===== config.mk =====
export PLATFORM = ihp-sg13g2
export DESIGN_NAME = splitting_4kb_ctrl
export DESIGN_NICKNAME = d
export VERILOG_FILES = /design/src/rtl/splitting_4kb_ctrl.sv
export SDC_FILE = /design/constraint.sdc
export NUM_CORES = 1
export LEC_CHECK = 0
export BUFFER_PORTS_ARGS = -buffer_cell sg13g2_buf_2
export CORE_MARGIN = 20
export CORE_UTILIZATION = 55
export CTS_CLUSTER_DIAMETER = 50
export DETAILED_ROUTE_END_ITERATION = 16
export PLACE_DENSITY = 0.85
export SLEW_MARGIN = 20
export SYNTH_ARGS = -nofsm -noshare
export SYNTH_HDL_FRONTEND = slang
export SYNTH_SLANG_ARGS = --single-unit

===== constraint.sdc =====
create_clock -name ACLK_i -period 3.9 [get_ports ACLK_i]
set_input_delay 0.195 -clock ACLK_i [delete_from_list [all_inputs] [get_ports ACLK_i]]
set_output_delay 0.195 -clock ACLK_i [all_outputs]
set_load 0.1 [all_outputs]

===== src/rtl/splitting_4kb_ctrl.sv =====
// -----------------------------------------------------------------------------
// splitting_4kb_ctrl
// Sequences one AXI4 address channel (AW or AR) through 4KB-boundary splitting.
// A burst accepted from the upstream port is held and re-issued downstream as
// one sub-burst (no crossing) or two sub-bursts (crossing). Each accepted burst
// pushes {ID, split} into a small first-word-fall-through info FIFO, which the
// response path uses to merge B/R responses.
//
// Ports
//   ACLK_i, ARESET_i             clock, async active-high reset
//   s_Ax{ID,ADDR,LEN,SIZE}_i     upstream burst fields
//   s_AxVALID_i / s_AxREADY_o    upstream handshake
//   m_Ax{ID,ADDR,LEN,SIZE}_o     downstream sub-burst fields
//   m_AxVALID_o / m_AxREADY_i    downstream handshake
//   m_split_first_o              current sub-burst is the first half of a split
//   info_ID_o, info_split_o      info FIFO head
//   info_valid_o / info_ready_i  info FIFO handshake (pop)
// -----------------------------------------------------------------------------
module splitting_4kb_ctrl #(
  parameter int ADDR_WIDTH = 32,
  parameter int LEN_WIDTH  = 8,
  parameter int SIZE_WIDTH = 3,
  parameter int ID_WIDTH   = 4,
  parameter int INFO_DEPTH = 4
) (
  input  logic                  ACLK_i,
  input  logic                  ARESET_i,
  input  logic [ID_WIDTH-1:0]   s_AxID_i,
  input  logic [ADDR_WIDTH-1:0] s_AxADDR_i,
  input  logic [LEN_WIDTH-1:0]  s_AxLEN_i,
  input  logic [SIZE_WIDTH-1:0] s_AxSIZE_i,
  input  logic                  s_AxVALID_i,
  output logic                  s_AxREADY_o,
  output logic [ID_WIDTH-1:0]   m_AxID_o,
  output logic [ADDR_WIDTH-1:0] m_AxADDR_o,
  output logic [LEN_WIDTH-1:0]  m_AxLEN_o,
  output logic [SIZE_WIDTH-1:0] m_AxSIZE_o,
  output logic                  m_AxVALID_o,
  input  logic                  m_AxREADY_i,
  output logic                  m_split_first_o,
  output logic [ID_WIDTH-1:0]   info_ID_o,
  output logic                  info_split_o,
  output logic                  info_valid_o,
  input  logic                  info_ready_i
);

  // Width that holds (LEN+1) << SIZE for any field value.
  localparam int TW = LEN_WIDTH + (1 << SIZE_WIDTH);
  localparam int PW = $clog2(INFO_DEPTH);

  typedef enum logic [1:0] {IDLE, ISSUE1, ISSUE2} state_t;

  // End offset within the 4KB page, 13 bits: bit 12 set means the burst
  // reaches or passes the next page boundary.
  function automatic logic [12:0] calc_end(input logic [11:0]           a,
                                           input logic [LEN_WIDTH-1:0]  l,
                                           input logic [SIZE_WIDTH-1:0] s);
    return 13'(TW'(a) + ((TW'(l) + TW'(1)) << s));
  endfunction

  // Ending exactly on the boundary still fits in the page.
  function automatic logic is_cross(input logic [12:0] e);
    return e[12] & (e[11:0] != 12'd0);
  endfunction

  state_t                r_state, w_state_nxt;
  logic [ID_WIDTH-1:0]   r_id;
  logic [ADDR_WIDTH-1:0] r_addr;
  logic [LEN_WIDTH-1:0]  r_len;
  logic [SIZE_WIDTH-1:0] r_size;

  logic [ID_WIDTH-1:0]   r_fifo_id [INFO_DEPTH];
  logic [INFO_DEPTH-1:0] r_fifo_split;
  logic [PW-1:0]         r_wptr, r_rptr;
  logic [PW:0]           r_count;

  logic [12:0] w_end;
  logic        w_cross, w_in_cross, w_final, w_accept, w_pop, w_full, w_empty;
  logic [11:0] w_rem;

  assign w_end      = calc_end(r_addr[11:0], r_len, r_size);
  assign w_cross    = is_cross(w_end);
  // Beats that land in the next page.
  assign w_rem      = w_end[11:0] >> r_size;
  assign w_in_cross = is_cross(calc_end(s_AxADDR_i[11:0], s_AxLEN_i, s_AxSIZE_i));

  assign w_full  = (r_count == (PW+1)'(INFO_DEPTH));
  assign w_empty = (r_count == '0);
  assign w_pop   = ~w_empty & info_ready_i;

  // The last sub-burst of the held burst; its handshake frees the hold
  // register so a new burst can be loaded in the same cycle.
  assign w_final     = ((r_state == ISSUE1) & ~w_cross) | (r_state == ISSUE2);
  assign s_AxREADY_o = ~w_full & ((r_state == IDLE) | (w_final & m_AxREADY_i));
  assign w_accept    = s_AxVALID_i & s_AxREADY_o;

  assign m_AxID_o     = r_id;
  assign m_AxSIZE_o   = r_size;
  assign info_valid_o = ~w_empty;
  assign info_ID_o    = r_fifo_id[r_rptr];
  assign info_split_o = r_fifo_split[r_rptr];

  always_ff @(posedge ACLK_i or posedge ARESET_i) begin
    if (ARESET_i) begin
      r_state <= IDLE;
    end else begin
      r_state <= w_state_nxt;
    end
  end

  always_comb begin
    w_state_nxt     = r_state;
    m_AxVALID_o     = 1'b0;
    m_AxADDR_o      = r_addr;
    m_AxLEN_o       = r_len;
    m_split_first_o = 1'b0;
    case (r_state)
      IDLE: begin
        if (w_accept) w_state_nxt = ISSUE1;
      end
      ISSUE1: begin
        m_AxVALID_o     = 1'b1;
        m_split_first_o = w_cross;
        if (w_cross) m_AxLEN_o = r_len - LEN_WIDTH'(w_rem);
        if (m_AxREADY_i) begin
          if (w_cross)       w_state_nxt = ISSUE2;
          else if (w_accept) w_state_nxt = ISSUE1;
          else               w_state_nxt = IDLE;
        end
      end
      ISSUE2: begin
        m_AxVALID_o = 1'b1;
        m_AxADDR_o  = {r_addr[ADDR_WIDTH-1:12] + (ADDR_WIDTH-12)'(1), 12'h000};
        m_AxLEN_o   = LEN_WIDTH'(w_rem - 12'd1);
        if (m_AxREADY_i) w_state_nxt = w_accept ? ISSUE1 : IDLE;
      end
      default: w_state_nxt = IDLE;
    endcase
  end

  // Held burst
  always_ff @(posedge ACLK_i or posedge ARESET_i) begin
    if (ARESET_i) begin
      r_id   <= '0;
      r_addr <= '0;
      r_len  <= '0;
      r_size <= '0;
    end else if (w_accept) begin
      r_id   <= s_AxID_i;
      r_addr <= s_AxADDR_i;
      r_len  <= s_AxLEN_i;
      r_size <= s_AxSIZE_i;
    end
  end

  // Info FIFO control
  always_ff @(posedge ACLK_i or posedge ARESET_i) begin
    if (ARESET_i) begin
      r_wptr  <= '0;
      r_rptr  <= '0;
      r_count <= '0;
    end else begin
      if (w_accept) r_wptr <= r_wptr + PW'(1);
      if (w_pop)    r_rptr <= r_rptr + PW'(1);
      case ({w_accept, w_pop})
        2'b10:   r_count <= r_count + (PW+1)'(1);
        2'b01:   r_count <= r_count - (PW+1)'(1);
        default: r_count <= r_count;
      endcase
    end
  end

  // Info FIFO storage; entries are only read while the count covers them.
  always_ff @(posedge ACLK_i) begin
    if (w_accept) begin
      r_fifo_id[r_wptr]    <= s_AxID_i;
      r_fifo_split[r_wptr] <= w_in_cross;
    end
  end

endmodule


---- Word-level counts from Yosys, hierarchy flattened ----
Memories as Yosys holds them, arrays and structs flattened.
Cells that the tools add are included.
Widths: inputs -> output; s select.
storage, ports and cells
  bits in registers ....................... 60
  bits in writable memories ............... 16
  input port bits ......................... 52
  memories ................................ 1
memory list
  name       words  width  read ports  clocked after Yosys merged registers in  wr ports  line  source
  r_fifo_id  4      4      1           0                                        1         72    logic [ID_WIDTH-1:0] r_fifo_id [INFO_DEPTH];
operators by class
  add/subtract/negate cells ............... 11
  magnitude comparators ................... 3
  equality and inequality tests ........... 8
  shifts and indexed selects .............. 3
  multiplexer cells ....................... 19
  bitwise logic cells ..................... 12
  reductions and logical operators ........ 8
operators with widths
  operator               number
  $mux 32                1
  $add 12x13->13         2
  $shl 9x3->13           2
  $reduce_bool 12->1     2
  $add 20x1->20 const B  1
  $add 8x1->9 const B    2
  $pmux 8 s2             1
  $shr 12x3->8           1
  $mux 2                 4
  $mux 8                 1
  $sub 8x1->8 const B    1
  $sub 8x8->8            1
  $and 1x1->1            7
  $mux 1                 7
  $lt 2x3->1 const B     2
  $ne 2x2->1 const B     3
  $pmux 2 s3             1
  $pmux 3 s2             1
  $add 2x1->2 const B    2
  $bwmux 4               1
  $eq 2x1->1 const B     2
  $eq 2x2->1 const B     2
  $add 3x1->3 const B    1
  $eq 3x3->1 const B     1
  12 further kinds       15

---- Depth between registers and ports, before layout ----
Gate-level depths: netlist of run 1.
  depth in word-level cells ............... 16
  mapped depth ............................ 25
  gate-level depth less buffers ........... 17

---- Worst setup path before layout of run 1 ----
OpenSTA, ideal clock, no wires.
  path type ............................... register to output
  start ................................... register r_size[0], in the netlist m_AxSIZE_o[0]
  end ..................................... output m_AxLEN_o[1]
  arrival ................................. 4,013 ps
  data required time ...................... 3,705 ps
  slack ................................... -308 ps
  cell stages (with the launch flop) ...... 24
  path buffers ............................ 6
  cell sequence ........................... dfrbpq_1 > buf_8 > nor2_1 > a221oi_1 > a221oi_1 > and2_1 > buf_1 > or4_1 > buf_8 > a221oi_1 > buf_2 > nor4_2 > or2_1 > buf_4 > or4_1 > or4_1 > a22oi_1 > a21oi_1 > nand2_1 > buf_4 > inv_2 > and2_1 > o21ai_1 > nand4_1
between the ends
  longest elaborated chain between the ends .. 6
RTL lines
  item                                                       line     source
  start: declaration                                         70       logic [SIZE_WIDTH-1:0] r_size;
  start signal: assignment                                   152      r_size <= s_AxSIZE_i;
  $shl 9x3->13                                               58       return 13'(TW'(a) + ((TW'(l) + TW'(1)) << s));
  $add 12x13->13                                             58
  $shr 12x3->8 / $reduce_bool 12->1 (equally long branches)  84, 63
  $sub 8x8->8 / $and 1x1->1 (equally long branches)          124, 63
  $mux 8                                                     124      if (w_cross) m_AxLEN_o = r_len - LEN_WIDTH'(w_rem);
  $pmux 8 s2 (*)                                             117      case (r_state)
  end: declaration                                           36       output logic [LEN_WIDTH-1:0] m_AxLEN_o,
Mark *: on every way between the ends. The rest lies on a longest branch, timed or not.

---- Final worst setup path of run 1 ----
  start ................................... register r_size[1], in the netlist m_AxSIZE_o[1]
  end ..................................... output m_AxLEN_o[6]
Same word-level chain as after synthesis.

==> out/qor.tcl, run 1 <==
set qor(timing.critical_path.required_ps) 3700
set qor(drt_pre_antenna_iters) 5
set qor(viasPerCell) 7.304
set qor(dr_total_vias) 10160
set qor(seq_area_frac_synth_pct) 24.75
set qor(initialDrtViolationCount) 1156
set qor(critical-path-slowest-cell) {sg13g2_and4_2}
set qor(antenna_left) 0
set qor(hp-class) {in -> reg}
set qor(flop2flop_setup_slack_ps) 70
set qor(cts_made_buffers) 17
set qor(layout_setup_ws_ps) -83.63
set qor(cts_tree) {built}
set qor(detailedPlace.worstSlack_ps) -7.715
set qor(slowest_delay_ps) 270
set qor(ctsRootBufferMaster) {sg13g2_buf_8}
set qor(worstMarginPinSlew_ps) 487.2
set qor(placedInstanceArea_sq_mm) 0.01592
set qor(r2r-start) {r_len[3]$_DFFE_PP0P_}
set qor(cell_type_with_the_highest_aggregate_area_in_the_netlist) {sg13g2_dfrbpq_1}
set qor(port_buffers) 107
set qor(effective_utilization_at_floorplan_pct) 56.06
set qor(hpwl_microns) 28040
set qor(post-route-period-util_pct) 102.1
set qor(cts_buffer_depth) 2
set qor(layout_min_cycle_time_ps) 3984
set qor(r2r_end) {r_addr[0]$_DFFE_PP0P_}
set qor(tritoncts_num_sinks) 76
set qor(crit_path_cell_trace) {buf_1, and2_1, nand4_1, nand3_1, buf_1, nor3_2, a221oi_1, buf_2, nand3_1, o21ai_1, nor4_2, a221oi_1, and4_2, nor4_2, nor4_2, a221oi_1, nor3_2, xnor2_1, o21ai_1, buf_16}
set qor(ctsHtreeMaxLevel) 4
set qor(instances_no_fill) 1391
set qor(fraction_of_final_layout_cells_sized_beyond_drive_strength_1_pct) 15.53
set qor(floorplan.tapcells) 0
set qor(clkTransAtPathRegs_ps) 30
set qor(timing.slew.headroom_pct) 80.57
set qor(critical_path.top_delay_family) {simple AND/OR/NAND/NOR gates}
set qor(area_delta_synth_final_pct) 18.94
set qor(die_h_microns) 205.4
set qor(violated_checks) {fanout limit, setup timing}
set qor(max_freq_mhz) 251.0
set qor(yosysUniqueCellTypes) 38
set qor(status) {finished with violations}
set qor(ys_ff_latch) 76
set qor(grt_setup_unrepaired) {true}
set qor(clock_skew_ps) 10.84
set qor(max_cap_viol_count) 0
set qor(coreArea_sq_mm) 0.02684
set qor(post_dr_wirelength_cell_microns) 29.02
set qor(antenna_cells_inserted) 0
set qor(yosys_warnings) 1
set qor(postCtsHoldBufs) 0
set qor(timing.final.setup_violations) 3
set qor(grt_start_max_net_pins) 17
set qor(postSynth.topFlopCell) {sg13g2_dfrbpq_1}
set qor(grt_overflow_total) 0
set qor(number_of_hold_violations_in_the_final_report) 0
set qor(end_point_of_the_critical_path) {m_AxLEN_o[6]}
set qor(synth_top_cells_by_area) {sg13g2_dfrbpq_1 25%, sg13g2_mux2_1 8.7%, sg13g2_xnor2_1 5.5%, sg13g2_o21ai_1 5.2%, sg13g2_nor2_1 5.1%}
set qor(fanout_violations) 1
set qor(detail_route.drc_violations) 0
set qor(postSynthAreaPerCell_sq_um) 13.18
set qor(worst-path-max-fanout) 8
set qor(grt_pass1_wl_microns) 56400
set qor(synth.top_cells.by_count) {105 x sg13g2_nor2_1, 87 x sg13g2_o21ai_1, 83 x sg13g2_nand2_1}
set qor(path_class) {reg -> out}
set qor(pin_count) 108
set qor(most_used_standard_cell_by_instance_count_after_synthesis) {sg13g2_nor2_1}
set qor(worst_path_arrival_time_ps) 3790
set qor(chipWidth_microns) 205.4
set qor(cells_after_synth) 1142
set qor(area_share_of_the_largest_cell_type_after_synthesis_pct) 24.75
set qor(finalWeightedCongestion) 0.5475
set qor(startpoint_type) {flop}
set qor(number_of_global_route_vias_before_repair) 8521
set qor(final_cell_utilization_of_the_core_pct) 66.68
set qor(worstSetupPathDepth) 20
set qor(min-delay-start) {m_AxREADY_i}
set qor(endpoint_kind) {primary output}
set qor(post-route-cell-area_sq_mm) 0.01790
set qor(nets) 1430
set qor(rr_worst_depth) 22
set qor(synth.cell_area_sq_mm) 0.01505
set qor(placementRows) 43
set qor(timing_max_transition_violations_final) 0
set qor(track_usage_pct) 11.29
set qor(path_buf_inv) 4
set qor(clk-insertion-delay-late_ps) 300
set qor(dieArea_sq_mm) 0.04219
set qor(initial_antenna_violation_count) 0
set qor(wirelength_microns) 40370
set qor(dp_cells) 1248
set qor(startpoint) {m_AxSIZE_o[1]$_DFFE_PP0P_}
## worst register-to-register path, stage by stage, from the launching register on
cell and delay [ps]:
sg13g2_dfrbpq_2 240, sg13g2_and4_2 250, sg13g2_buf_2 130, sg13g2_nand4_1 150, sg13g2_and4_1 140, sg13g2_a221oi_1 220, sg13g2_buf_4 180, sg13g2_nor2_2 90
sg13g2_buf_1 100, sg13g2_nand3_1 60, sg13g2_o21ai_1 160, sg13g2_buf_1 120, sg13g2_nor2_2 130, sg13g2_nand3_1 150, sg13g2_buf_1 100, sg13g2_a21oi_1 140
sg13g2_a22oi_1 130, sg13g2_buf_1 100, sg13g2_and4_1 110, sg13g2_o21ai_1 400, sg13g2_buf_2 230, sg13g2_buf_1 200, sg13g2_mux2_1 200
## flip-flops by register name, summed over array words and instances (netlist names)
name,flops
r_addr,32
r_fifo_id,16
r_len,8
m_AxID_o,4
r_fifo_split,4
m_AxSIZE_o,3
r_count,3
r_rptr,2
r_state,2
r_wptr,2
## kinds of logic after synthesis
logic type / after synthesis / share of synthesized area, %
compound gates: 236 / 16.51
xor+xnor: 74 / 7.139
buf+inv: 171 / 10.14
flops: 76 / 24.75
mux: 79 / 10.46
other cells: 1 / 0.04824
simple gates: 505 / 30.96
## layout by cell type (no fill, tap or decap), types with 6 or more instances in the layout
cell type / instances
sg13g2_a221oi_1: 39
sg13g2_nor3_2: 8
sg13g2_nand2_1: 81
sg13g2_and3_1: 9
sg13g2_xnor2_1: 57
sg13g2_nor2b_1: 16
sg13g2_dfrbpq_1: 70
sg13g2_mux2_1: 72
sg13g2_buf_2: 124
sg13g2_a21oi_2: 9
sg13g2_mux4_1: 7
sg13g2_a21oi_1: 51
sg13g2_or4_1: 8
sg13g2_tiehi: 20
sg13g2_buf_1: 190
sg13g2_nor3_1: 30
sg13g2_nand4_1: 46
sg13g2_nor4_1: 13
sg13g2_buf_16: 23
sg13g2_or2_1: 22
sg13g2_and2_1: 32
sg13g2_and4_1: 13
sg13g2_dfrbpq_2: 6
sg13g2_nor4_2: 8
sg13g2_nand3b_1: 12
sg13g2_nand3_1: 57
sg13g2_inv_1: 48
sg13g2_a22oi_1: 27
sg13g2_a21o_1: 20
sg13g2_nand2b_1: 21
sg13g2_buf_4: 7
sg13g2_nor2_1: 104
sg13g2_o21ai_1: 87
sg13g2_nor2_2: 7
sg13g2_or3_1: 6
sg13g2_xor2_1: 17
## routing by layer
| layer | part of all wire (%) | global-route usage, % | routed length (microns) |
|---|---|---|---|
| Metal3 | 38 | 15.70 | 15430 |
| Metal2 | 48 | 30.41 | 19230 |
| Metal5 | 0.69 | 0 | 279 |
| Metal4 | 13 | 0.9060 | 5429 |
## area by class of cell
type,count,area [sq um]
inverter,49,286.7
sequential,76,3734
fill,1274,8941
clock inverter,4,21.77
timing repair buffer,320,2914
multi-input combinational,894,9967
clock buffer,28,829.2
tie,20,145.2
## worst min-delay path by stage
stage                           endpoint  slack, ps  cells past startpoint
6_report          r_state[0]$_DFFE_PP0P_         70                      2
4_1_cts           r_addr[20]$_DFFE_PP0P_         70                      2
3_5_place_dp   r_fifo_id[0][2]$_DFFE_PP_        310                      1
3_3_place_gp   r_fifo_id[3][0]$_DFFE_PP_        310                      1
5_1_grt           r_state[0]$_DFFE_PP0P_         60                      2
2_1_floorplan      r_addr[5]$_DFFE_PP0P_        270                      2
## what timing repair did
item / CTS / global route
pin swaps: 26 / 66
setup buffers: 38 / 73
resized for setup: 14 / 50
endpoints found under the setup margin: 7 / 55
endpoints found under the hold margin: 0 / 0
## stage by stage
stage / setup TNS (ps) / hold slack (ps)
6_report: -168.4 / 70.03
3_3_place_gp: 0 / 308.4
2_1_floorplan: 0 / 272.7
3_5_place_dp: -7.715 / 309.7
4_1_cts: 0 / 72.87
5_1_grt: -2824 / 60.30
Power of run 1 is left out: the tool's default activity adds up to more than one toggle a clock period on the data nets, which glitch-free logic cannot reach.
==> run 2: changes to the inputs <==
REMOVE_ABC_BUFFERS = 1   (was unset)
==> out/qor.tcl, run 2 (synthesized netlist as in run 1, its figures left out) <==
set qor(detailedPlace.worstSlack_ps) 86.01
set qor(viasPerCell) 7.009
set qor(coreArea_sq_mm) 0.02684
set qor(nets) 1409
set qor(cts_buffer_depth) 2
set qor(placedInstanceArea_sq_mm) 0.01599
set qor(timing.final.setup_violations) 0
set qor(flop2flop_setup_slack_ps) 230
set qor(detail_route.drc_violations) 0
set qor(dr_total_vias) 9525
set qor(area_delta_synth_final_pct) 17.22
set qor(worst_path_arrival_time_ps) 3690
set qor(effective_utilization_at_floorplan_pct) 56.06
set qor(antenna_left) 0
set qor(number_of_global_route_vias_before_repair) 8407
set qor(hp-class) {in -> reg}
set qor(clock_skew_ps) 7.228
set qor(track_usage_pct) 11.31
set qor(dominant_cell_type_by_count_on_the_critical_path) {sg13g2_nor2_1}
set qor(initialDrtViolationCount) 972
set qor(antenna_cells_inserted) 0
set qor(initial_antenna_violation_count) 0
set qor(worstMarginPinSlew_ps) 382.3
set qor(hpwl_microns) 28600
set qor(top_regs) {r_addr: 32 flops, r_fifo_id: 16 flops, r_len: 8 flops}
set qor(status) {finished with violations}
set qor(metal3_routed_wl_microns) 15620
set qor(hold_depth) 2
set qor(wirelength_microns) 38110
set qor(timing_max_transition_violations_final) 0
set qor(grt_overflow_total) 0
set qor(rr_worst_depth) 18
set qor(startpoint_type) {flop}
set qor(number_of_hold_violations_in_the_final_report) 0
set qor(chipWidth_microns) 205.4
set qor(r2r-start) {r_len[5]$_DFFE_PP0P_}
set qor(timing.critical_path.required_ps) 3700
set qor(clkTransAtPathRegs_ps) 30
set qor(flip_flop_count_of_the_largest_register_all_copies_and_words_added) 32
set qor(post_dr_wirelength_cell_microns) 28.04
set qor(finalWeightedCongestion) 0.5781
set qor(max_cap_viol_count) 0
set qor(worst-path-max-fanout) 8
set qor(grt_pass1_wl_microns) 56100
set qor(dieArea_sq_mm) 0.04219
set qor(post-route-cell-area_sq_mm) 0.01764
set qor(timing.slew.headroom_pct) 84.75
set qor(grt_start_max_net_pins) 17
set qor(max_freq_mhz) 257.5
set qor(ctsHtreeMaxLevel) 4
set qor(r2r_end) {r_fifo_id[1][0]$_DFFE_PP_}
set qor(violated_checks) {fanout limit}
set qor(min_to) {r_state[0]$_DFFE_PP0P_}
set qor(post_route_metal2_wirelength_microns) 18740
set qor(dr_wl_metal4_microns) 3727
set qor(placementRows) 43
set qor(cts_tree) {built}
set qor(final.hold.worst_slack_ps) 83.67
set qor(most-common-layout-cells) {148 x sg13g2_buf_1, 133 x sg13g2_buf_2, 105 x sg13g2_nor2_1}
set qor(floorplan.tapcells) 0
set qor(port_buffers) 107
set qor(largest-register) {r_addr}
set qor(drt_pre_antenna_iters) 5
set qor(leading_cell_type_in_the_layout_fill_and_taps_excluded) {sg13g2_buf_1}
set qor(slowest_delay_ps) 270
set qor(tritoncts_num_sinks) 76
set qor(crit_path_cell_trace) {nand3_1, o21ai_1, and4_1, a221oi_1, buf_2, buf_2, nor2_2, nor4_1, nor2_1, nand3_1, a221oi_1, and4_2, nor4_2, nor4_2, buf_1, nor2_1, nor2_1, xnor2_1, o21ai_1, buf_16}
set qor(cts_made_buffers) 17
set qor(pin_count) 108
set qor(layout_setup_ws_ps) 17.20
set qor(layout_min_cycle_time_ps) 3883
set qor(post-route-period-util_pct) 99.56
set qor(ctsRootBufferMaster) {sg13g2_buf_8}
set qor(critical-path-slowest-cell) {sg13g2_a221oi_1}
set qor(path_class) {reg -> out}
set qor(endpoint_kind) {primary output}
set qor(clk-insertion-delay-late_ps) 290
set qor(die_h_microns) 205.4
set qor(min-delay-start) {m_AxREADY_i}
set qor(fraction_of_final_layout_cells_sized_beyond_drive_strength_1_pct) 16.04
set qor(fanout_violations) 1
[run 2: changes by cell type in the layout (fill, tap and decap cells not counted), moves of 3 or more]
cell	delta
sg13g2_buf_1	-42
sg13g2_buf_2	+9
sg13g2_a21oi_1	+4
sg13g2_a21oi_2	-4
sg13g2_nor4_1	+3
sg13g2_nor4_2	-3
[run 2: worst max path at each step]
stage                                         start                      to  slack (ps)  depth (start not counted)
after floorplan           m_AxSIZE_o[0]$_DFFE_PP0P_  r_count[1]$_DFFE_PP0P_       -1840                         15
after global placement    m_AxSIZE_o[0]$_DFFE_PP0P_            m_AxLEN_o[6]         200                         19
after detailed placement  m_AxSIZE_o[0]$_DFFE_PP0P_            m_AxLEN_o[6]          90                         19
after CTS                      r_len[2]$_DFFE_PP0P_            m_AxLEN_o[6]           9                         21
after global routing           r_len[5]$_DFFE_PP0P_            m_AxLEN_o[5]        -140                         20
final                          r_len[5]$_DFFE_PP0P_            m_AxLEN_o[5]          20                         20
[run 2: layout make-up]
cell class | instances | area (sq um)
multi-input combinational | 894 | 9903
inverter | 49 | 275.8
clock buffer | 17 | 749.3
clock inverter | 4 | 21.77
sequential | 76 | 3736
fill | 1319 | 9201
timing repair buffer | 299 | 2807
tie | 20 | 145.2
[run 2: critical path: cells and delay by family, from the launching register on]
kind	cells	cell delay [ps]
buf+inv	4	540
flops	1	240
xor+xnor	1	100
compound gates	4	840
simple gates	11	1660
[run 2: repair_timing]
action | CTS | global route
setup buffers | 23 | 63
pin swaps | 16 | 63
gates resized for setup | 12 | 50
endpoints found under the setup margin | 6 | 9
hold buffers | 0 | 0
[run 2: routing by layer]
layer | GRT usage, % | part of all wire (%)
Metal5 | 0 | 0.047
Metal4 | 0.7887 | 9.8
Metal2 | 29.65 | 49
Metal3 | 16.43 | 41
[run 2: metrics by stage]
stage	util, %	instances	setup TNS [ps]
6_report	65.72	1359	0
5_1_grt	65.72	1359	-592.5
4_1_cts	63.28	1296	0
3_5_place_dp	59.59	1252	0
3_3_place_gp	59.59	1252	0
2_1_floorplan	-	1039	-111410
Power of run 2 is left out for the same reason.
==> run 3: changes to the inputs <==
CORE_UTILIZATION = 40   (was 55)
PLACE_DENSITY = 0.67   (was 0.85)
==> out/qor.tcl, run 3 (synthesized netlist as in run 1, its figures left out) <==
set qor(rr_worst_depth) 22
set qor(leading_cell_type_in_the_layout_fill_and_taps_excluded) {sg13g2_buf_2}
set qor(layout_min_cycle_time_ps) 3777
set qor(hpwl_microns) 30290
set qor(endpoint_kind) {primary output}
set qor(grt_setup_unrepaired) {true}
set qor(cts_made_buffers) 17
set qor(post-route-period-util_pct) 96.84
set qor(status) {finished with violations}
set qor(setup-tns-final_ps) 0
set qor(clock_skew_ps) 11.13
set qor(effective_utilization_at_floorplan_pct) 41.16
set qor(dp_cells) 1253
set qor(nFillCells) 2241
set qor(worstMarginPinSlew_ps) 513.4
set qor(track_usage_pct) 8.694
set qor(placementRows) 50
set qor(postCtsHoldBufs) 0
set qor(timing.final.setup_violations) 0
set qor(r2r-start) {r_len[3]$_DFFE_PP0P_}
set qor(worst_path_arrival_time_ps) 3580
set qor(die_h_microns) 234.0
set qor(number_of_hold_violations_in_the_final_report) 0
set qor(cts_buffer_depth) 2
set qor(fraction_of_final_layout_cells_sized_beyond_drive_strength_1_pct) 16.15
set qor(hold_depth) 2
set qor(largest-register) {r_addr}
set qor(min-delay-start) {m_AxREADY_i}
set qor(detailedPlace.worstSlack_ps) 145.3
set qor(clkTransAtPathRegs_ps) 30
set qor(floorplan.tapcells) 0
set qor(coreArea_sq_mm) 0.03656
set qor(ctsHtreeMaxLevel) 4
set qor(number_of_global_route_vias_before_repair) 8464
set qor(grt_overflow_total) 0
set qor(finalWeightedCongestion) 0.5596
set qor(max_cap_viol_count) 0
set qor(instances_no_fill) 1331
set qor(timing.slew.headroom_pct) 79.53
set qor(chipWidth_microns) 234.0
set qor(tritoncts_num_sinks) 76
set qor(timing_max_transition_violations_final) 0
set qor(startpoint_type) {flop}
set qor(wirelength_microns) 37720
set qor(dr_total_vias) 9007
set qor(flip_flop_count_of_the_largest_register_all_copies_and_words_added) 32
set qor(port_buffers) 107
set qor(layout_setup_ws_ps) 123.4
set qor(ctsRootBufferMaster) {sg13g2_buf_8}
set qor(cts_tree) {built}
set qor(pin_count) 108
set qor(drt_pre_antenna_iters) 5
set qor(clk-insertion-delay-late_ps) 290
set qor(timing.critical_path.required_ps) 3700
set qor(nets) 1381
set qor(worst-path-max-fanout) 8
set qor(antenna_cells_inserted) 0
set qor(path_class) {reg -> out}
set qor(area_delta_synth_final_pct) 16.46
set qor(violated_checks) {fanout limit}
set qor(initialDrtViolationCount) 602
set qor(dieArea_sq_mm) 0.05473
set qor(viasPerCell) 6.767
set qor(grt_pass1_wl_microns) 56400
set qor(most-common-layout-cells) {129 x sg13g2_buf_2, 123 x sg13g2_buf_1, 103 x sg13g2_nor2_1}
set qor(fanout_violations) 1
set qor(startpoint) {r_len[3]$_DFFE_PP0P_}
set qor(post_dr_wirelength_cell_microns) 28.34
set qor(initial_antenna_violation_count) 0
set qor(hp-class) {in -> reg}
set qor(final_cell_utilization_of_the_core_pct) 47.93
set qor(detail_route.drc_violations) 0
set qor(antenna_left) 0
set qor(top_regs) {r_addr: 32 flops, r_fifo_id: 16 flops, r_len: 8 flops}
set qor(max_freq_mhz) 264.8
set qor(grt_start_max_net_pins) 17
-- run 3: cell types whose count changed in the layout (fill, tap and decap cells not counted), sizes merged --
| cell | delta |
|---|---|
| buf | -28 |
-- run 3: area by class of cell --
type | instances | area, sq um | area share, %
multi-input combinational | 894 | 9950 | 56.78
sequential | 76 | 3730 | 21.29
timing repair buffer | 271 | 2647 | 15.11
clock buffer | 17 | 749.3 | 4.276
inverter | 49 | 279.4 | 1.595
tie | 20 | 145.2 | 0.8283
clock inverter | 4 | 21.77 | 0.1242
-- run 3: worst max-delay path: stages (launching register included) --
cell,delay [ps]
sg13g2_dfrbpq_2,220
sg13g2_and4_2,250
sg13g2_buf_1,110
sg13g2_nand4_1,140
sg13g2_nand4_1,70
sg13g2_buf_2,100
sg13g2_nand4_1,90
sg13g2_buf_2,140
sg13g2_nand4_1,60
sg13g2_nand3_1,160
sg13g2_buf_2,150
sg13g2_nor4_1,190
sg13g2_or2_2,180
sg13g2_o21ai_1,120
sg13g2_a221oi_1,310
sg13g2_nor4_2,90
sg13g2_nor4_2,220
sg13g2_a221oi_1,90
sg13g2_nor3_2,140
sg13g2_xnor2_1,100
sg13g2_o21ai_1,210
sg13g2_buf_16,150
-- run 3: final timing paths --
kind                       slack (ps)                      to
setup / recovery                  120            m_AxLEN_o[6]
hold / removal                     70  r_state[0]$_DFFE_PP0P_
setup reg to reg                  180   r_addr[0]$_DFFE_PP0P_
hold reg to reg                   310   r_addr[2]$_DFFE_PP0P_
max in group asynchronous        2940   r_addr[4]$_DFFE_PP0P_
min in group asynchronous         210  r_addr[11]$_DFFE_PP0P_
-- run 3: per-stage QoR --
step,hold slack (ps),cell area [sq um]
after floorplan,272.7,13930
after global placement,308.1,16070
after detailed placement,308.3,16070
after CTS,48.10,16950
after global routing,42.16,17520
final,68.45,17520
-- run 3: routing by layer --
layer   up-vias  track usage [%]  wire (microns)
Metal1     4458                -               -
Metal2     4195            21.83           19220
Metal3      348            13.64           16380
Metal4        6           0.2077            2071
Metal5        -                0              37
-- run 3: timing repair --
action	in CTS	in global routing
setup buffers	10	47
setup endpoints to repair	7	20
pin swaps	9	51
cloned	0	0
gates resized for setup	4	48
Power of run 3 is left out for the same reason.
